<file path="config.mk">
export PLATFORM = ihp-sg13g2
export DESIGN_NAME = adma_dm_dst_axis
export DESIGN_NICKNAME = d
export VERILOG_FILES = /design/src/rtl/adma_dm_dst_axis.sv
export SDC_FILE = /design/constraint.sdc
export NUM_CORES = 1
export LEC_CHECK = 0
export BUFFER_PORTS_ARGS = -buffer_cell sg13g2_buf_2
export CORE_MARGIN = 22
export CORE_UTILIZATION = 49
export DETAILED_ROUTE_END_ITERATION = 6
export GPL_TIMING_DRIVEN = 0
export PLACE_DENSITY_LB_ADDON = 0.15
export SLEW_MARGIN = 10
export SYNTH_ARGS = -nofsm -noshare
export SYNTH_HDL_FRONTEND = slang
export SYNTH_SLANG_ARGS = --single-unit
</file>
<file path="constraint.sdc">
create_clock -name aclk -period 9 [get_ports aclk]
set_input_delay 1.8 -clock aclk [delete_from_list [all_inputs] [get_ports aclk]]
set_output_delay 1.8 -clock aclk [all_outputs]
set_load 0.01 [all_outputs]
</file>
<file path="src/rtl/adma_dm_dst_axis.sv">
// adma_dm_dst_axis: destination-side AXI-Stream data mover.
// Queues per-transaction info (id/len/dest), streams DMA buffer beats out as an
// AXIS master with TID/TDEST per transaction and TLAST on the final beat, and
// pulses atx_done when the TLAST beat is taken by the sink.
// Optional feature macro: ADMA_DST_PARTIAL_LAST_EN (partial TKEEP/TSTRB on the TLAST beat).
module adma_dm_dst_axis #(
   parameter int unsigned DMA_CHN_NUM      = 4,
   parameter int unsigned ATX_DST_DATA_W   = 256,
   parameter int unsigned ATX_DST_BYTE_AMT = ATX_DST_DATA_W / 8,
   parameter int unsigned DST_TDEST_W      = 2,
   parameter int unsigned MST_ID_W         = 5,
   parameter int unsigned ATX_LEN_W        = 8,
   parameter int unsigned ATX_NUM_OSTD     = DMA_CHN_NUM
) (
   input  logic                          aclk,
   input  logic                          areset,
   input  logic [MST_ID_W-1:0]           atx_awid,
   input  logic [ATX_LEN_W-1:0]          atx_awlen,
   input  logic [DST_TDEST_W-1:0]        atx_awdest,
`ifdef ADMA_DST_PARTIAL_LAST_EN
   input  logic [$clog2(ATX_DST_BYTE_AMT)-1:0] atx_awlbytes,
`endif
   input  logic                          atx_vld,
   output logic                          atx_rdy,
   input  logic [ATX_DST_DATA_W-1:0]     atx_wdata,
   input  logic                          atx_wdata_vld,
   output logic                          atx_wdata_rdy,
   output logic                          atx_done,
   output logic [MST_ID_W-1:0]           atx_done_id,
   output logic [DMA_CHN_NUM-1:0]        atx_dst_err,
   output logic [MST_ID_W-1:0]           m_tid_o,
   output logic [DST_TDEST_W-1:0]        m_tdest_o,
   output logic [ATX_DST_DATA_W-1:0]     m_tdata_o,
   output logic [ATX_DST_BYTE_AMT-1:0]   m_tkeep_o,
   output logic [ATX_DST_BYTE_AMT-1:0]   m_tstrb_o,
   output logic                          m_tlast_o,
   output logic                          m_tvalid_o,
   input  logic                          m_tready_i
);

   localparam int unsigned PTR_W = (ATX_NUM_OSTD > 1) ? $clog2(ATX_NUM_OSTD) : 1;
   localparam int unsigned CNT_W = $clog2(ATX_NUM_OSTD + 1);
`ifdef ADMA_DST_PARTIAL_LAST_EN
   localparam int unsigned LB_W  = $clog2(ATX_DST_BYTE_AMT);
`endif

   // info FIFO storage and control
   logic [MST_ID_W-1:0]    id_q   [ATX_NUM_OSTD];
   logic [ATX_LEN_W-1:0]   len_q  [ATX_NUM_OSTD];
   logic [DST_TDEST_W-1:0] dest_q [ATX_NUM_OSTD];
`ifdef ADMA_DST_PARTIAL_LAST_EN
   logic [LB_W-1:0]        lb_q   [ATX_NUM_OSTD];
`endif
   logic [PTR_W-1:0]       wr_ptr;
   logic [PTR_W-1:0]       rd_ptr;
   logic [CNT_W-1:0]       fifo_cnt;
   logic                   fifo_full;
   logic                   fifo_empty;
   logic                   push;
   logic                   pop;

   logic [ATX_LEN_W-1:0]        beat_cnt;
   logic                        out_en;
   logic                        beat_acc;
   logic                        last_beat;
   logic [ATX_DST_BYTE_AMT-1:0] keep_c;

   function automatic logic [PTR_W-1:0] ptr_inc(input logic [PTR_W-1:0] p);
      return (p == PTR_W'(ATX_NUM_OSTD - 1)) ? '0 : PTR_W'(p + PTR_W'(1));
   endfunction

   assign fifo_full  = (fifo_cnt == CNT_W'(ATX_NUM_OSTD));
   assign fifo_empty = (fifo_cnt == '0);
   assign atx_rdy    = ~fifo_full & ~areset;
   assign push       = atx_vld & atx_rdy;

   assign out_en        = ~m_tvalid_o | m_tready_i;
   assign atx_wdata_rdy = ~fifo_empty & out_en;
   assign beat_acc      = atx_wdata_vld & atx_wdata_rdy;
   assign last_beat     = (beat_cnt == len_q[rd_ptr]);
   assign pop           = beat_acc & last_beat;

   assign atx_done    = m_tvalid_o & m_tready_i & m_tlast_o;
   assign atx_done_id = m_tid_o;
   assign atx_dst_err = '0;
   assign m_tstrb_o   = m_tkeep_o;

   // FIFO payload write (no reset needed; validity tracked by pointers/count)
   always_ff @(posedge aclk) begin
      if (push) begin
         id_q[wr_ptr]   <= atx_awid;
         len_q[wr_ptr]  <= atx_awlen;
         dest_q[wr_ptr] <= atx_awdest;
`ifdef ADMA_DST_PARTIAL_LAST_EN
         lb_q[wr_ptr]   <= atx_awlbytes;
`endif
      end
   end

   // FIFO pointers and occupancy
   always_ff @(posedge aclk or posedge areset) begin
      if (areset) begin
         wr_ptr   <= '0;
         rd_ptr   <= '0;
         fifo_cnt <= '0;
      end else begin
         if (push) wr_ptr <= ptr_inc(wr_ptr);
         if (pop)  rd_ptr <= ptr_inc(rd_ptr);
         case ({push, pop})
            2'b10:   fifo_cnt <= fifo_cnt + CNT_W'(1);
            2'b01:   fifo_cnt <= fifo_cnt - CNT_W'(1);
            default: fifo_cnt <= fifo_cnt;
         endcase
      end
   end

   // beat counter within the head transaction
   always_ff @(posedge aclk or posedge areset) begin
      if (areset)        beat_cnt <= '0;
      else if (pop)      beat_cnt <= '0;
      else if (beat_acc) beat_cnt <= beat_cnt + ATX_LEN_W'(1);
   end

   // byte-enable mask for the beat being accepted
`ifdef ADMA_DST_PARTIAL_LAST_EN
   always_comb begin
      keep_c = '1;
      if (last_beat && (lb_q[rd_ptr] != '0)) begin
         for (int i = 0; i < int'(ATX_DST_BYTE_AMT); i++)
            keep_c[i] = (LB_W'(i) < lb_q[rd_ptr]);
      end
   end
`else
   always_comb begin
      keep_c = '1;
   end
`endif

   // single output register stage with full throughput
   always_ff @(posedge aclk or posedge areset) begin
      if (areset) begin
         m_tvalid_o <= 1'b0;
         m_tdata_o  <= '0;
         m_tid_o    <= '0;
         m_tdest_o  <= '0;
         m_tlast_o  <= 1'b0;
         m_tkeep_o  <= '0;
      end else if (out_en) begin
         m_tvalid_o <= beat_acc;
         if (beat_acc) begin
            m_tdata_o <= atx_wdata;
            m_tid_o   <= id_q[rd_ptr];
            m_tdest_o <= dest_q[rd_ptr];
            m_tlast_o <= last_beat;
            m_tkeep_o <= keep_c;
         end
      end
   end

endmodule
</file>
Word level (Yosys, flattened, before mapping). Memory sizes are Yosys's and may differ from the RTL's. A register that Yosys moved wholly into a read port is not among the register bits. Index checks and enable logic that the tools add are counted.

Flip-flop bits (word level): 274. RAM bits: 60. Input bits: 276. Output and inout bits: 341. Word-level logic and storage cells: 45. Memories kept: 3.

Add/subtract/negate cells: 5. Equal/unequal tests: 6. Muxes and demuxes: 7. Bitwise logic cells: 12. Reductions and logical operators: 4.

Memory list: len_q (depth 4, width 8, read ports 1, clocked after Yosys merged registers in 0, write ports 1, line 49) `logic [ATX_LEN_W-1:0] len_q [ATX_NUM_OSTD];`; id_q (depth 4, width 5, read ports 1, clocked after Yosys merged registers in 1, write ports 1, line 48) `logic [MST_ID_W-1:0] id_q [ATX_NUM_OSTD];`; dest_q (depth 4, width 2, read ports 1, clocked after Yosys merged registers in 1, write ports 1, line 50) `logic [DST_TDEST_W-1:0] dest_q [ATX_NUM_OSTD];`.

Operator list (count): 8-bit 2-to-1 mux (2); 8-bit by 1-bit adder with 8-bit output (second input constant) (1); 8-bit equality test (1); 1-bit AND (7); 2-bit equality test (second input constant) (3); 3-bit case mux with 2 select lines (1); 2-bit by 1-bit adder with 2-bit output (second input constant) (2); 2-bit 2-to-1 mux (2); 1-bit NOT (4); 2-bit nonzero test (2); 3-bit by 1-bit adder with 3-bit output (second input constant) (1); 3-bit equality test (second input constant) (1); 3-bit zero test (1); 3-bit by 1-bit subtractor with 3-bit output (second input constant) (1); 2-bit by 1-bit equality test with 1-bit output (second input constant) (1); 1-bit 2-to-1 mux (2); 2-bit AND reduction (1); 1-bit OR (1).

Longest topological paths before layout.
Depth after elaboration: 7. Gate-level depth with buffers: 10. Depth with buffers taken out: 6.

Worst setup path after synthesis. No wires, ideal clock.

Path type: input-to-output. From: input m_tready_i. To: output atx_wdata_rdy. Arrival: 1.921 ns. Required time: 7.200 ns. Setup slack: 5.279 ns. Stages: 2. Path buffers: 0. Path through: nor2b_1 nor2_1.

Cells in the longest elaborated chain, start to end: 2.

Ends and longest elaborated chain: start: declaration (line 38) `input logic m_tready_i`; 1-bit OR (line 77) `assign out_en = ~m_tvalid_o | m_tready_i;`; 1-bit AND (line 78) `assign atx_wdata_rdy = ~fifo_empty & out_en;`; end: declaration (line 27) `output logic atx_wdata_rdy,`.

Every way passes these cells.

Worst setup path in the final report. Ends and elaborated chain as after synthesis.

==> flow_metrics.env <==
export IMPL_outcome="completed"
export IMPL_cts_setup_buffers=0
export IMPL_synth_ff_latch_count=341
export IMPL_start_util_pct=49.2
export IMPL_groute_usage_overall_pct=11.6
export IMPL_fin_util_pct=67.0
export IMPL_post_layout_total_power_uw=6220
export IMPL_critical_path_arrival_ns=2.09
export IMPL_fp_coreArea_mm2=0.0516
export IMPL_wl_per_cell_um=39.0
export IMPL_cp_required_ns=7.20
export IMPL_max_freq_mhz=257
export IMPL_syn_to_final_growth_pct=36.1
export IMPL_worstSetupStartpointType="input pin"
export IMPL_layout_cells_non_filler=1740
export IMPL_yosysWarnings=1
export IMPL_finalHoldViolations=0
export IMPL_globalRoutemetal4Util_pct=0.130
export IMPL_synth_top_cell_area_share_pct=65.7
export IMPL_pin_count=617
export IMPL_post_synth_inst_count=905
export IMPL_synth_sequential_area_ratio_pct=65.7
export IMPL_die_area_mm2=0.0738
export IMPL_critical_path_class="input pin to primary output"
export IMPL_final_max_slew_viol_count=0
export IMPL_tap_cells=0
export IMPL_synth_largest_area_cell="dfrbpq_1"
export IMPL_critical_path_endpoint_type="primary output"
export IMPL_dr_total_vias=9768
export IMPL_vdd_ir_drop_worst_uv=2670
export IMPL_clk_root_buffer_cell="buf_8"
export IMPL_h_tree_lvls=3
export IMPL_power_leakage_uw=1.37
export IMPL_dieHeight_um=272
export IMPL_synth_distinct_cells=40
export IMPL_via_per_inst=5.61
export IMPL_period_needed_ns=3.89
export IMPL_path_buf_inv=2
export IMPL_period_share_pct=43.2
export IMPL_placed_cells_incl_taps=1682
export IMPL_drive_above_1_share_pct=42.4
export IMPL_p_per_area_mw_per_mm2=180
export IMPL_crit_chain="buf_2 > nor2b_1 > nor2_1 > buf_2"
export IMPL_cts_root_to_sink_buffers=3
export IMPL_hold_buffers=0
export IMPL_cts_tree="built"
export IMPL_globalRoute_totalOverflow=0
export IMPL_post_synth_main_area_contributors="dfrbpq_1 66%, mux2_1 23%, buf_1 2.1%, mux4_1 1.3%, buf_2 1.2%"
export IMPL_first_iter_violations=439
export IMPL_clock_sinks=341
export IMPL_use_metal2_pct=28.0
export IMPL_final_common_cell="buf_2"
export IMPL_finalSetupViolCount=0
export IMPL_clock_transition_at_the_registers_of_the_reported_paths_ns=0.03
export IMPL_number_of_global_route_vias_before_repair=10700
export IMPL_numCtsBuffers=52
export IMPL_standard_cell_with_the_maximum_stage_delay_on_the_critical_path="buf_2"
export IMPL_detail_route_drc_violations=0
export IMPL_worst_path_largest_cell_delay_ns=0.09
export IMPL_final_setup_tns_ns=0
export IMPL_rsz_0062_raised_after_global_routing="no"
export IMPL_avgSynthCellArea_um2=28.1
export IMPL_synthesized_area_mm2=0.0254
export IMPL_final_setup_worst_slack_ns=5.11
export IMPL_crit_top_cell="buf_2"
export IMPL_holdCritPathClass="register to register"
export IMPL_clkLatencyLatePin_ns=0.32
export IMPL_finClkSkew_ns=0.00936
export IMPL_fin_nets=2012
export IMPL_pre_cts_ws_ns=5.11
export IMPL_route_antenna_remaining_nets=0
export IMPL_antenna_found_initial=0
export IMPL_cts_repair_resized=0
export IMPL_num_antenna_cells=0
export IMPL_worst_slew_pin_slew_ns=0.394
export IMPL_path_max_fanout=3
export IMPL_io_buffer_count=612
export IMPL_routed_wirelength_mm=67.8
export IMPL_rows=60
export IMPL_hpwlAfterDp_mm=56.3
export IMPL_worst_path_dominant_cell_family="buffers and inverters"
export IMPL_grt_first_pass_wirelength_mm=93.4
export IMPL_worst_slew_margin_rel_pct=84.3
export IMPL_grt_busiest_layer="Metal2"
export IMPL_die_x_um=272
export IMPL_mostFrequentLayoutCells="646 x buf_2, 341 x dfrbpq_1, 327 x mux2_1"
export IMPL_metal3_usage_in_global_routing_pct=19.2
export IMPL_max_cap_viol_count=0
export IMPL_router_iterations_before_antenna_repair=4
export IMPL_synth_main_ff_cell="dfrbpq_1"
export IMPL_gp_congestion=0.630
export IMPL_fill_cells=2308
export IMPL_maximum_number_of_pins_on_one_net_before_global_route_repair=9
export IMPL_drv_fanout=0
-- synthesized netlist by cell type, types with 3 or more instances --
library cell,number
nand2b_1,4
buf_16,3
nand3_1,6
xor2_1,18
nor3_1,5
buf_2,34
mux2_2,9
buf_1,75
inv_1,5
mux4_1,9
buf_4,7
nand2_1,7
buf_8,4
mux2_1,327
xnor2_1,9
nor2_1,11
dfrbpq_1,341
-- flip-flops by register name, indices dropped and copies added, names as in the netlist --
register,flops
m_tdata_o,256
len_q,32
id_q,20
beat_cnt,8
dest_q,8
atx_done_id,5
fifo_cnt,3
m_tdest_o,2
rd_ptr,2
wr_ptr,2
m_tkeep_o,1
m_tlast_o,1
m_tvalid_o,1
-- power by group --
group	switching [µW]	internal [µW]	total, µW
clock	442	852	1290
combinational	732	932	1660
sequential	241	3020	3270
-- stage by stage --
stage	hold WS, ns	cell area, µm²
after CTS	0.317	34600
after floorplan	0.299	25900
after global placement	0.308	31400
final	0.314	34600
after global routing	0.321	34600
after detailed placement	0.309	32200
-- metal layers --
layer	part of all wire [%]	vias up	wire length (µm)
Metal1	-	5000	-
Metal2	52	4685	35100
Metal3	47	83	31800
Metal4	1.4	0	966
Metal5	0	-	0
-- worst paths after layout --
kind	end	start	slack, ns	cells after the start
max	atx_wdata_rdy	m_tready_i	5.11	4
min	m_tdata_o[45]$_DFFE_PP0P_	m_tdata_o[45]$_DFFE_PP0P_	0.31	1
max reg2reg	m_tlast_o$_DFFE_PP0P_	rd_ptr[0]$_DFFE_PP0P_	6.91	11
min reg2reg	m_tdata_o[45]$_DFFE_PP0P_	m_tdata_o[45]$_DFFE_PP0P_	0.31	1
max in group asynchronous	beat_cnt[0]$_DFFE_PP0P_	areset	6.11	7
min in group asynchronous	atx_done_id[3]$_DFFE_PP0P_	areset	2.09	4
-- cells by family after synthesis --
logic type,Yosys count,share of synthesized area (%)
and+or+nand+nor,54,2.13
buffers and inverters,128,4.77
other,2,0.0571
muxes,345,25.4
AOI/OAI and AO/OA,8,0.350
xor gates and xnor gates,27,1.54
DFF,341,65.7
-- worst reg2reg max path, stage by stage, from the launching register on --
cell and delay [ns]:
dfrbpq_1 0.25, buf_16 0.11, buf_1 0.32, mux4_1 0.37
xnor2_1 0.09, nand3_1 0.10, buf_4 0.10, buf_1 0.14
nor2_2 0.12, buf_8 0.10, buf_1 0.17, a21o_1 0.12
-- layout make-up --
class	instances	area, µm²	area share (%)
tie	64	464	1.34
timing repair buffer	715	6300	18.2
inverter	5	27.2	0.0787
sequential	341	16700	48.3
clock buffer	58	2410	6.98
buffer	123	1180	3.43
multi-input combinational	434	7480	21.6
No activity file was read; power rests on OpenSTA's default activity.
